$ cat src/rtl/key_debounce_if.sv
// Key-pin and qualified-key-event bundle between the board pins and the key debouncer.
// The master drives the raw pins and consumes the events; the slave is the debouncer.
interface key_debounce_if #(
  parameter int NUM_KEYS = 5
);
  logic [NUM_KEYS-1:0] i_key;
  logic [NUM_KEYS-1:0] o_key_level;
  logic [NUM_KEYS-1:0] o_key_press;
  logic [NUM_KEYS-1:0] o_key_release;
  logic [NUM_KEYS-1:0] o_key_long;
  logic [NUM_KEYS-1:0] o_key_repeat;

  modport master (
    output i_key,
    input  o_key_level, o_key_press, o_key_release, o_key_long, o_key_repeat
  );

  modport slave (
    input  i_key,
    output o_key_level, o_key_press, o_key_release, o_key_long, o_key_repeat
  );
endinterface

$ cat src/rtl/key_debounce.sv
// Push-button qualifier: two-flop synchroniser, per-key debounce counter and a
// hold FSM producing press/release/long/repeat pulses. Keys are fully independent.
module key_debounce #(
  parameter int NUM_KEYS      = 5,
  parameter int DEB_CYCLES    = 1_000_000,
  parameter int LONG_CYCLES   = 50_000_000,
  parameter int REPEAT_CYCLES = 10_000_000
) (
  input logic         i_clk,
  input logic         i_rst_n,
  key_debounce_if.slave keys
);
  localparam int DCW      = $clog2(DEB_CYCLES + 1);
  localparam int HOLD_MAX = (LONG_CYCLES > REPEAT_CYCLES) ? LONG_CYCLES : REPEAT_CYCLES;
  localparam int HCW      = $clog2(HOLD_MAX + 1);

  typedef enum logic [1:0] {
    ST_IDLE   = 2'd0,
    ST_HELD   = 2'd1,
    ST_REPEAT = 2'd2
  } hold_st_e;

  logic [NUM_KEYS-1:0] sync1_r;
  logic [NUM_KEYS-1:0] sync2_r;
  logic [NUM_KEYS-1:0] level_s;
  logic [NUM_KEYS-1:0] press_s;
  logic [NUM_KEYS-1:0] release_s;
  logic [NUM_KEYS-1:0] long_v_s;
  logic [NUM_KEYS-1:0] repeat_v_s;

  // Pin synchroniser; idles at the released (high) pin level.
  always_ff @(posedge i_clk) begin
    if (!i_rst_n) begin
      sync1_r <= '1;
      sync2_r <= '1;
    end else begin
      sync1_r <= keys.i_key;
      sync2_r <= sync1_r;
    end
  end

  for (genvar g = 0; g < NUM_KEYS; g++) begin : g_key
    logic           p_s;
    logic           accept_s;
    logic           press_evt_s;
    logic           rel_evt_s;
    logic [DCW-1:0] dcnt_r;
    logic           level_r;
    logic           press_r;
    logic           release_r;
    hold_st_e       state_r;
    hold_st_e       state_s;
    logic [HCW-1:0] hcnt_r;
    logic [HCW-1:0] hcnt_s;
    logic           long_s;
    logic           repeat_s;
    logic           long_r;
    logic           repeat_r;

    assign p_s         = ~sync2_r[g];
    assign accept_s    = (p_s != level_r) && (dcnt_r == DCW'(DEB_CYCLES - 1));
    assign press_evt_s = accept_s & p_s;
    assign rel_evt_s   = accept_s & ~p_s;

    // Debounce counter: any return to the accepted level restarts the run.
    always_ff @(posedge i_clk) begin
      if (!i_rst_n) begin
        dcnt_r    <= '0;
        level_r   <= 1'b0;
        press_r   <= 1'b0;
        release_r <= 1'b0;
      end else begin
        press_r   <= press_evt_s;
        release_r <= rel_evt_s;
        if (p_s == level_r) begin
          dcnt_r <= '0;
        end else if (accept_s) begin
          level_r <= p_s;
          dcnt_r  <= '0;
        end else begin
          dcnt_r <= dcnt_r + DCW'(1);
        end
      end
    end

    // Hold FSM state register with registered long/repeat pulses.
    always_ff @(posedge i_clk) begin
      if (!i_rst_n) begin
        state_r  <= ST_IDLE;
        hcnt_r   <= '0;
        long_r   <= 1'b0;
        repeat_r <= 1'b0;
      end else begin
        state_r  <= state_s;
        hcnt_r   <= hcnt_s;
        long_r   <= long_s;
        repeat_r <= repeat_s;
      end
    end

    // Hold FSM next state; an accepted release always wins.
    always_comb begin
      state_s = state_r;
      hcnt_s  = hcnt_r;
      if (rel_evt_s) begin
        state_s = ST_IDLE;
        hcnt_s  = '0;
      end else begin
        case (state_r)
          ST_IDLE: begin
            if (press_evt_s) begin
              state_s = ST_HELD;
            end else begin
              state_s = ST_IDLE;
            end
            hcnt_s = '0;
          end
          ST_HELD: begin
            if (hcnt_r == HCW'(LONG_CYCLES - 1)) begin
              state_s = ST_REPEAT;
              hcnt_s  = '0;
            end else begin
              hcnt_s = hcnt_r + HCW'(1);
            end
          end
          ST_REPEAT: begin
            if (hcnt_r == HCW'(REPEAT_CYCLES - 1)) begin
              hcnt_s = '0;
            end else begin
              hcnt_s = hcnt_r + HCW'(1);
            end
          end
          default: begin
            state_s = ST_IDLE;
            hcnt_s  = '0;
          end
        endcase
      end
    end

    // Hold FSM outputs, suppressed when a release lands on the same edge.
    always_comb begin
      long_s   = 1'b0;
      repeat_s = 1'b0;
      if (rel_evt_s) begin
        long_s   = 1'b0;
        repeat_s = 1'b0;
      end else begin
        case (state_r)
          ST_HELD:   long_s   = (hcnt_r == HCW'(LONG_CYCLES - 1));
          ST_REPEAT: repeat_s = (hcnt_r == HCW'(REPEAT_CYCLES - 1));
          default: begin
            long_s   = 1'b0;
            repeat_s = 1'b0;
          end
        endcase
      end
    end

    assign level_s[g]    = level_r;
    assign press_s[g]    = press_r;
    assign release_s[g]  = release_r;
    assign long_v_s[g]   = long_r;
    assign repeat_v_s[g] = repeat_r;
  end

  assign keys.o_key_level   = level_s;
  assign keys.o_key_press   = press_s;
  assign keys.o_key_release = release_s;
  assign keys.o_key_long    = long_v_s;
  assign keys.o_key_repeat  = repeat_v_s;
endmodule

$ cat src/flat_wrapper.sv
// flat-port wrapper written by rule: the top's interface ports become plain ports
module key_debounce_flat 
#(
  parameter int NUM_KEYS      = 5,
  parameter int DEB_CYCLES    = 1_000_000,
  parameter int LONG_CYCLES   = 50_000_000,
  parameter int REPEAT_CYCLES = 10_000_000
)
  (i_clk, i_rst_n, keys_i_key, keys_o_key_level, keys_o_key_press, keys_o_key_release, keys_o_key_long, keys_o_key_repeat);
  key_debounce_if #(.NUM_KEYS(NUM_KEYS)) keys_i ();
  input logic i_clk;
  input logic i_rst_n;
  input wire logic [$bits(keys_i.i_key)-1:0] keys_i_key;
  output wire logic [$bits(keys_i.o_key_level)-1:0] keys_o_key_level;
  output wire logic [$bits(keys_i.o_key_press)-1:0] keys_o_key_press;
  output wire logic [$bits(keys_i.o_key_release)-1:0] keys_o_key_release;
  output wire logic [$bits(keys_i.o_key_long)-1:0] keys_o_key_long;
  output wire logic [$bits(keys_i.o_key_repeat)-1:0] keys_o_key_repeat;
  assign keys_i.i_key = keys_i_key;
  assign keys_o_key_level = keys_i.o_key_level;
  assign keys_o_key_press = keys_i.o_key_press;
  assign keys_o_key_release = keys_i.o_key_release;
  assign keys_o_key_long = keys_i.o_key_long;
  assign keys_o_key_repeat = keys_i.o_key_repeat;
  key_debounce #(.NUM_KEYS(NUM_KEYS), .DEB_CYCLES(DEB_CYCLES), .LONG_CYCLES(LONG_CYCLES), .REPEAT_CYCLES(REPEAT_CYCLES)) u_core (.i_clk(i_clk), .i_rst_n(i_rst_n), .keys(keys_i));
endmodule
$ cat config.mk
export PLATFORM = asap7
export DESIGN_NAME = key_debounce_flat
export DESIGN_NICKNAME = d
export VERILOG_FILES = /design/src/rtl/key_debounce_if.sv /design/src/rtl/key_debounce.sv /design/src/flat_wrapper.sv
export SDC_FILE = /design/constraint.sdc
export NUM_CORES = 1
export LEC_CHECK = 0
export ABC_AREA = 1
export BUFFER_PORTS_ARGS = -buffer_cell BUFx2_ASAP7_75t_R
export CAP_MARGIN = 20
export CORE_MARGIN = 1.5
export CORE_UTILIZATION = 40
export CORNER = TC
export DETAILED_ROUTE_END_ITERATION = 6
export PLACE_DENSITY = 0.6
export SYNTH_ARGS = -nofsm -noshare
export SYNTH_HDL_FRONTEND = slang
export SYNTH_SLANG_ARGS = --single-unit
$ cat constraint.sdc
# times in ps, capacitances in fF
create_clock -name i_clk -period 955 [get_ports i_clk]
set_clock_uncertainty 20 [all_clocks]
set_input_delay 238.75 -clock i_clk [delete_from_list [all_inputs] [get_ports i_clk]]
set_output_delay 238.75 -clock i_clk [all_outputs]
set_load 2 [all_outputs]
Word level (Yosys, flattened, before mapping)
Index checks and enable logic that the tools add are counted.
W data, S select, Z words.
- bits in registers: 275
- input port bits: 7
- add/subtract/negate cells: 10
- equality and inequality tests: 40
- multiplexer cells: 30
- bitwise operators: 31
- reduce and logical (&&, ||, !) cells: 40
- operators with widths (kind ; count):
    $mux W26 ; 10
    $pmux W26 S2 ; 5
    $add A26 B1 Y26 const B ; 5
    $eq A26 B24 Y1 const B ; 5
    $eq A26 B26 Y1 const B ; 5
    $add A20 B1 Y20 const B ; 5
    $eq A20 B20 Y1 const B ; 5
    $reduce_or A3 Y1 ; 15
    $pmux W2 S3 ; 5
    $not A1 Y1 ; 21
    $reduce_and A2 Y1 ; 10
    $and A1 B1 Y1 ; 10
    $eq A2 B1 Y1 const B ; 5
    $eq A2 B2 Y1 const B ; 5
    $logic_not A2 Y1 ; 5
    $mux W2 ; 5
    $ne A2 B1 Y1 const B ; 5
    $reduce_or A2 Y1 ; 5
    $eq A1 B1 Y1 ; 5
    $logic_and A1 B1 Y1 ; 5
    $mux W1 ; 5
    $ne A1 B1 Y1 ; 5

Depth between registers and ports, before layout
Gate-level depths: netlist (run 1).
- word-level depth: 6
- gate-level depth with buffers: 10
- gate-level depth less buffers: 9

Least setup slack after synthesis (run 1)
OpenSTA, ideal clock, no wires.
- path kind: input-to-reg
- start point: in i_rst_n
- end point: reg u_core.g_key[0].hcnt_r[10]
- library setup time: 20.2 ps
- arrival: 460.0 ps
- required time: 914.8 ps
- path slack: 454.8 ps
- stages: 7
- buffers on the path: 3
- cell sequence: BUFx3 > INVx1 > BUFx2 > AOI21x1 > OAI21x1 > BUFx12f > NOR2x2
- word-level cells in the longest chain between the ends: 2
- RTL lines (what ; line ; text):
    from (decl) ; flat_wrapper.sv:12 ; input logic i_rst_n;
    $not A1 Y1 (no line) ; -- ;
    $reduce_or A2 Y1 (no line) ; -- ;
    to (signal assigned) ; key_debounce.sv:95 ; hcnt_r <= hcnt_s;
    to (decl) ; key_debounce.sv:53 ; logic [HCW-1:0] hcnt_r;
No other way between the ends.
A chain may end at the register's enable or synchronous reset.

Worst setup path after layout (run 1)
- start point: in i_rst_n
- end point: reg u_core.g_key[4].hcnt_r[18]
- word-level cells in the longest chain between the ends: 2
- RTL lines (what ; line):
    $not A1 Y1 (no line) ; --
    $reduce_or A2 Y1 (no line) ; --
    to (signal assigned) ; key_debounce.sv:95
    to (decl) ; key_debounce.sv:53
No other way between the ends.

==> impl_metrics.py, run 1 <==
metrics = {
    "status": {
        "status": "finished, final reports clean",
    },
    "floorplan": {
        "die_w_um": 27.4,
        "io-pin-count": 32,
        "die_h_um": 27.4,
        "core_sq_um": 585,
        "start_util_pct": 40.6,
        "rows": 89,
        "die_area_sq_um": 750,
    },
    "routing": {
        "drt_iter0_drc": 173,
        "routed-wl-m3_um": 1700,
        "wl_um": 3470,
        "m4WireLength_um": 144,
        "wire_per_inst_um": 1.69,
        "drtAntennaViolNets": 0,
        "m2_length_um": 1560,
        "vias": 13400,
        "dr.pass1.iters": 3,
        "vias_per_cell": 6.53,
        "drc": 0,
    },
    "cts": {
        "cts_root_buf": "BUFx8",
        "cts_tree": "built",
        "cts.sink_count": 275,
        "clkLatencyLatePin_ps": 90,
        "cts-resized-gates": 0,
        "cts_buffer_depth": 3,
        "clk_pin_slew_ps": 21,
        "htreeDepth": 1,
        "cts_hold_repair.buffers": 0,
        "cts_setup_buffers": 0,
        "cts_made_buffers": 18,
    },
    "global_routing": {
        "grt_max_degree": 28,
        "grt_pass1_wl_um": 5890,
        "grt_pass1_vias": 13000,
        "overflow": 0,
        "grt_use_total_pct": 5.60,
    },
    "placement": {
        "place.detailed.hpwl_um": 2570,
        "post_dp_cell_area_sq_um": 239,
        "gp_congestion": 0.542,
        "dpl_worst_slack_ps": 302,
        "port-buffer-count": 31,
    },
    "sta": {
        "setup_tns_ps": 0,
        "setup_violations": 0,
        "fmax_mhz": 1770,
        "finalWorstSetupSlack_ps": 391,
        "finalCriticalPeriod_ps": 564,
        "report.final.hold_viol_count": 0,
        "period_share_pct": 59.0,
        "rsz0062_at_grt": "no",
        "drv_slew": 0,
        "timing_worst_slew_pin_value_ps": 257,
        "relSlewSlack_pct": 19.8,
    },
    "logic_synthesis": {
        "yosysUniqueCellTypes": 33,
        "avgSynthCellArea_sq_um": 0.127,
        "yosys.area.top_type": "DFFHQNx1",
        "ys_seq_area_share_pct": 33.7,
        "synth_top_area_share_pct": 33.7,
        "ys_warn_count": 1,
        "synthesis.nets": 1878,
        "synthesis.area_sq_um": 238,
        "synth_area_leaders": "DFFHQNx1, NOR2x1, NAND2x1",
        "netlist_instances": 1871,
        "ys_ff_latch": 275,
    },
    "job": {
        "cap_violations": 0,
    },
    "setup_path": {
        "arrival_ps": 617,
        "required_ps": 1008,
        "cp_cell_sequence": "BUFx2 -> INVx1 -> AOI21x1 -> NAND2x2 -> NOR3x1",
        "slowest_stage": "INVx1",
        "cpPeakStageDelay_ps": 104,
        "cp-start-kind": "input pin",
        "crit_type": "in2reg",
        "cp-end-kind": "flop",
        "cp_max_fo": 27,
    },
    "pwr": {
        "ir_drop_mv": 1.14,
        "seqPwrFrac_pct": 55.3,
        "p_clk_share_pct": 43.7,
        "power.leakage_uw": 0.202,
        "intPower_uw": 485,
        "p_sw_uw": 135,
        "swShare_pct": 21.8,
        "p_per_area_nw_per_um2": 2520,
        "pwr-share-comb_pct": 1.0,
    },
    "finish": {
        "syn_to_final_growth_pct": 3.70,
        "fillCellCount": 2849,
        "layout-drive-gt1-share_pct": 19.3,
        "regArea_sq_um": 80.2,
        "multi_input_area_sq_um": 140,
        "final_area_sq_um": 247,
        "diodes": 0,
        "nNetsFinal": 1869,
    },
    "worst_hold_path": {
        "hold_path_class": "reg2reg",
    },
}
==> layout by cell type, fill, tap and decap left out, types with 18 or more instances in the layout <==
master / Yosys / layout
NOR2x1: 302 / 302
DFFHQNx1: 275 / 275
NAND2x1: 253 / 253
INVx1: 250 / 250
AND3x1: 107 / 107
AND2x2: 79 / 79
XOR2x2: 76 / 76
NOR3x1: 68 / 68
OAI21x1: 63 / 63
AOI21x1: 57 / 57
NAND3x1: 47 / 47
NOR2x2: 43 / 43
BUFx2: 36 / 31
XNOR2x2: 30 / 30
AND4x1: 30 / 30
AO21x1: 23 / 23
OR3x1: 20 / 20
OA21x2: 18 / 18
==> cells in the mapped netlist <==
library cell and number:
AND4x1 30, OA21x2 18, OAI21x1 63, INVx1 250, INVx8 1, DFFHQNx1 275, OR4x1 14, INVx3 1
NOR3x2 11, AOI211x1 2, NOR2x1 302, BUFx12f 3, AND5x1 2, BUFx6f 9, AND2x2 79, NAND2x2 15
NAND2x1 253, INVx2 1, AND3x2 1, AOI21x1 57, BUFx3 8, NOR2x2 43, BUFx2 36, XOR2x2 76
OR3x1 20, NOR3x1 68, NAND3x2 9, NAND3x1 47, AO21x1 23, AND3x1 107, XNOR2x2 30, OR2x2 12
BUFx4f 5
==> flip-flops by register name (all words and copies together), names as in the netlist <==
name                    cells
u_core.g_key.dcnt_r       100
u_core.g_key.hcnt_r       130
u_core.g_key.level_r        5
u_core.g_key.long_r         5
u_core.g_key.press_r        5
u_core.g_key.release_r      5
u_core.g_key.repeat_r       5
u_core.g_key.state_r       10
u_core.sync1_r              5
u_core.sync2_r              5
==> per-layer routing <==
layer	vias up	share of wire, %	track usage [%]
M2	7274	45	13.7
M7	-	0	0
M5	0	1.7	0.777
M3	263	49	11.5
M4	59	4.1	1.12
M1	5794	-	-
M6	0	0	0
==> kinds of logic (layout without fill, tap and decap cells) <==
kind of cell           count (synthesis)  in the layout  share of synthesized area [%]
AND/OR/NAND/NOR                     1013           1013                           44.2
buffers and inverters                314            317                           7.24
flip-flops                           275            275                           33.7
AO/OA/AOI/OAI                        163            163                           7.65
XOR/XNOR                             106            106                           7.15
==> power by group through the flow <==
stage               clock network [uW]  logic [uW]  registers (uW)
global route                       286        6.87             342
CTS                                277        6.57             343
floorplan                            0        5.73             354
finish                             271        6.41             343
global placement                     0        6.49             354
detailed placement                   0        6.56             354
==> final cells by class <==
type | instances | area share, %
clock buffers | 23 | 2.52
clock inverters | 9 | 0.426
inverters | 253 | 4.55
multi-input cells | 1282 | 56.9
flip-flops and latches | 275 | 32.5
well taps | 178 | 2.11
repair buffers | 32 | 0.952
==> path summary, 6_finish.rpt <==
check / endpoint / slack [ps] / cells after the start / from
hold / removal: u_core.sync2_r[4]$_SDFF_PN1_ / 19 / 1 / u_core.sync1_r[4]$_SDFF_PN1_
hold reg to reg: u_core.sync2_r[4]$_SDFF_PN1_ / 19 / 1 / u_core.sync1_r[4]$_SDFF_PN1_
setup reg to reg: u_core.g_key[0].hcnt_r[19]$_SDFF_PP0_ / 561 / 8 / u_core.g_key[0].hcnt_r[0]$_SDFF_PP0_
setup / recovery: u_core.g_key[4].hcnt_r[18]$_SDFF_PP0_ / 391 / 5 / i_rst_n
==> critical path, delay by kind of cell <==
kind	cells	cell delay, ps
simple gates	2	135
compound gates	1	54
buf+inv	2	162
==> stage by stage <==
step	power, uW	hold WS [ps]	std cells	utilization (%)
floorplan	360	25.7	1871	-
global placement	361	26.1	2020	40.9
detailed placement	361	26.0	2020	40.9
CTS	627	23.2	2052	42.1
global route	635	21.8	2052	42.1
finish	621	19.0	2052	42.1
Note: power is estimated with default switching activity, not from simulation.
==> run 2: changes to the inputs <==
--- a/config.mk
+++ b/config.mk
@@ -5,7 +5,7 @@
 export SDC_FILE = /design/constraint.sdc
 export NUM_CORES = 1
 export LEC_CHECK = 0
-export ABC_AREA = 1
+export ABC_AREA = 0
 export BUFFER_PORTS_ARGS = -buffer_cell BUFx2_ASAP7_75t_R
 export CAP_MARGIN = 20
 export CORE_MARGIN = 1.5
==> constraint.sdc (replaced) <==
# times in ps, capacitances in fF
create_clock -name i_clk -period 520 [get_ports i_clk]
set_clock_uncertainty 20 [all_clocks]
set_input_delay 130 -clock i_clk [delete_from_list [all_inputs] [get_ports i_clk]]
set_output_delay 130 -clock i_clk [all_outputs]
set_load 2 [all_outputs]
==> impl_metrics.py, run 2 <==
metrics = {
    "status": {
        "status": "finished, final reports clean",
    },
    "finish": {
        "final_cell_mix": "DFFHQNx1, AND3x1, NAND2x1",
        "top_regs": "u_core.g_key.hcnt_r: 130 flops, u_core.g_key.dcnt_r: 100 flops, u_core.g_key.state_r: 10 flops",
        "syn_to_final_growth_pct": 6.37,
        "fillCellCount": 2045,
        "max_flop_register": "u_core.g_key.hcnt_r",
        "largest_reg_flops": 130,
        "layout-drive-gt1-share_pct": 24.6,
        "diodes": 0,
        "final_util_pct": 43.3,
        "final_common_cell": "DFFHQNx1",
        "final_cells": 1476,
        "nNetsFinal": 1311,
        "final_area_sq_um": 185,
    },
    "global_routing": {
        "grt_pass1_vias": 9709,
        "overflow": 0,
        "grt_pass1_wl_um": 4250,
        "grt_max_degree": 28,
        "grt_use_total_pct": 5.38,
    },
    "floorplan": {
        "core_sq_um": 427,
        "die_w_um": 23.8,
        "die_h_um": 23.8,
        "start_util_pct": 40.7,
        "rows": 76,
        "die_area_sq_um": 568,
        "io-pin-count": 32,
    },
    "logic_synthesis": {
        "synthesis.area_sq_um": 174,
        "avgSynthCellArea_sq_um": 0.135,
        "synthesis.nets": 1294,
        "synthTopCellsByCount": "DFFHQNx1, AND3x1, NAND2x1",
        "ys_ff_latch": 275,
        "synth_area_leaders": "DFFHQNx1, AND3x1, NAND2x1",
        "async_flop_share_pct": 0,
        "post-synth-top-count-cell": "DFFHQNx1",
        "ys_seq_area_share_pct": 46.2,
        "yosysUniqueCellTypes": 27,
        "yosys.area.top_type": "DFFHQNx1",
        "netlist_instances": 1287,
        "synth_top_flop_cell": "DFFHQNx1",
        "synth_top_area_share_pct": 46.2,
        "ys_warn_count": 1,
    },
    "setup_path": {
        "arrival_ps": 469,
        "cp-end-kind": "flop",
        "required_ps": 579,
        "cp-start-kind": "flop",
        "cp_max_fo": 7,
        "crit_type": "reg2reg",
    },
    "cts": {
        "clkLatencyLatePin_ps": 96,
        "cts_setup_buffers": 0,
        "htreeDepth": 2,
        "cts_root_buf": "BUFx4",
        "cts_hold_repair.buffers": 0,
        "cts_buffer_depth": 3,
        "cts_made_buffers": 35,
        "clk_pin_slew_ps": 15,
        "cts.sink_count": 275,
        "cts-resized-gates": 0,
        "cts_tree": "built",
    },
    "sta": {
        "relSlewSlack_pct": 56.5,
        "period_share_pct": 78.9,
        "rsz0062_at_grt": "no",
        "setup_tns_ps": 0,
        "drv_slew": 0,
        "report.final.hold_viol_count": 0,
        "setup_violations": 0,
        "fmax_mhz": 2440,
        "finalCriticalPeriod_ps": 410,
        "timing_worst_slew_pin_value_ps": 139,
    },
    "placement": {
        "post_dp_cell_area_sq_um": 177,
        "placed_cells": 1418,
        "place.detailed.hpwl_um": 1720,
        "port-buffer-count": 31,
        "gp_congestion": 0.534,
    },
    "routing": {
        "drt_iter0_drc": 236,
        "vias_per_cell": 7.01,
        "drc": 0,
        "wire_per_inst_um": 1.71,
        "dr.pass1.iters": 4,
        "drtAntennaViolNets": 0,
        "wl_um": 2520,
        "vias": 10300,
    },
    "job": {
        "cap_violations": 0,
    },
    "pwr": {
        "power.leakage_uw": 0.168,
        "p_clk_share_pct": 43.4,
        "p_per_area_nw_per_um2": 6140,
        "p_sw_uw": 223,
        "pwr-share-comb_pct": 0.9,
        "p_total_uw": 1130,
        "swShare_pct": 19.7,
        "seqPwrFrac_pct": 55.7,
        "intPower_uw": 911,
        "ir_drop_mv": 2.30,
    },
    "worst_hold_path": {
        "hold_path_class": "reg2reg",
    },
}
-- run 2: power by group through the flow --
stage,combinational [uW],sequential [uW],clock (uW)
6_report,10.1,631,493
5_1_grt,10.9,630,527
4_1_cts,10.4,631,506
3_5_place_dp,10.3,651,0
3_3_place_gp,10.3,651,0
2_1_floorplan,8.04,651,0
-- run 2: cells by family (layout without fill, tap and decap cells) --
| family | Yosys count | after routing | synth area share [%] |
|---|---|---|---|
| compound gates | 98 | 98 | 6.42 |
| xor+xnor | 60 | 60 | 5.55 |
| buf+inv | 151 | 188 | 4.78 |
| flops | 275 | 275 | 46.2 |
| simple gates | 703 | 703 | 37.1 |
-- run 2: stage by stage --
stage	hold slack [ps]	worst slack [ps]
floorplan	25.7	129
finish	24.1	110
global route	26.8	98.9
detailed placement	26.6	107
global placement	26.1	114
CTS	24.3	100
-- run 2: metal layers --
metal | routed length (um) | vias to the layer above | GRT usage [%]
M4 | 146 | 66 | 1.80
M2 | 1170 | 5594 | 13.3
M1 | - | 4427 | -
M3 | 1140 | 262 | 10.1
M5 | 63 | 0 | 1.27
M6 | 0 | 0 | 0
M7 | 0 | - | 0
-- run 2: final cells by class --
class | count | area [sq um] | share of cell area, %
Clock buffer | 56 | 7.90 | 4.28
Inverter | 94 | 4.11 | 2.23
Sequential cell | 275 | 80.2 | 43.4
Tap cell | 152 | 4.43 | 2.40
Clock inverter | 1 | 0.0729 | 0.0395
Multi-Input combinational cell | 861 | 85.2 | 46.1
Timing Repair Buffer | 37 | 2.84 | 1.54
-- run 2: worst paths after layout --
check | startpoint | endpoint | slack (ps) | cells after the start
hold / removal | u_core.sync1_r[2]$_SDFF_PN1_ | u_core.sync2_r[2]$_SDFF_PN1_ | 24 | 1
hold reg to reg | u_core.sync1_r[2]$_SDFF_PN1_ | u_core.sync2_r[2]$_SDFF_PN1_ | 24 | 1
setup / recovery | u_core.g_key[0].dcnt_r[0]$_SDFF_PP0_ | u_core.g_key[0].dcnt_r[17]$_SDFF_PP0_ | 110 | 6
setup reg to reg | u_core.g_key[0].dcnt_r[0]$_SDFF_PP0_ | u_core.g_key[0].dcnt_r[17]$_SDFF_PP0_ | 110 | 6
-- run 2: worst max-delay path, cell delays in order, from the launching register on --
cell and delay [ps]:
DFFHQNx1 67, OR5x1 65, OR5x1 67, OR4x1 62
OR4x1 54, XOR2x2 38, AND2x2 19
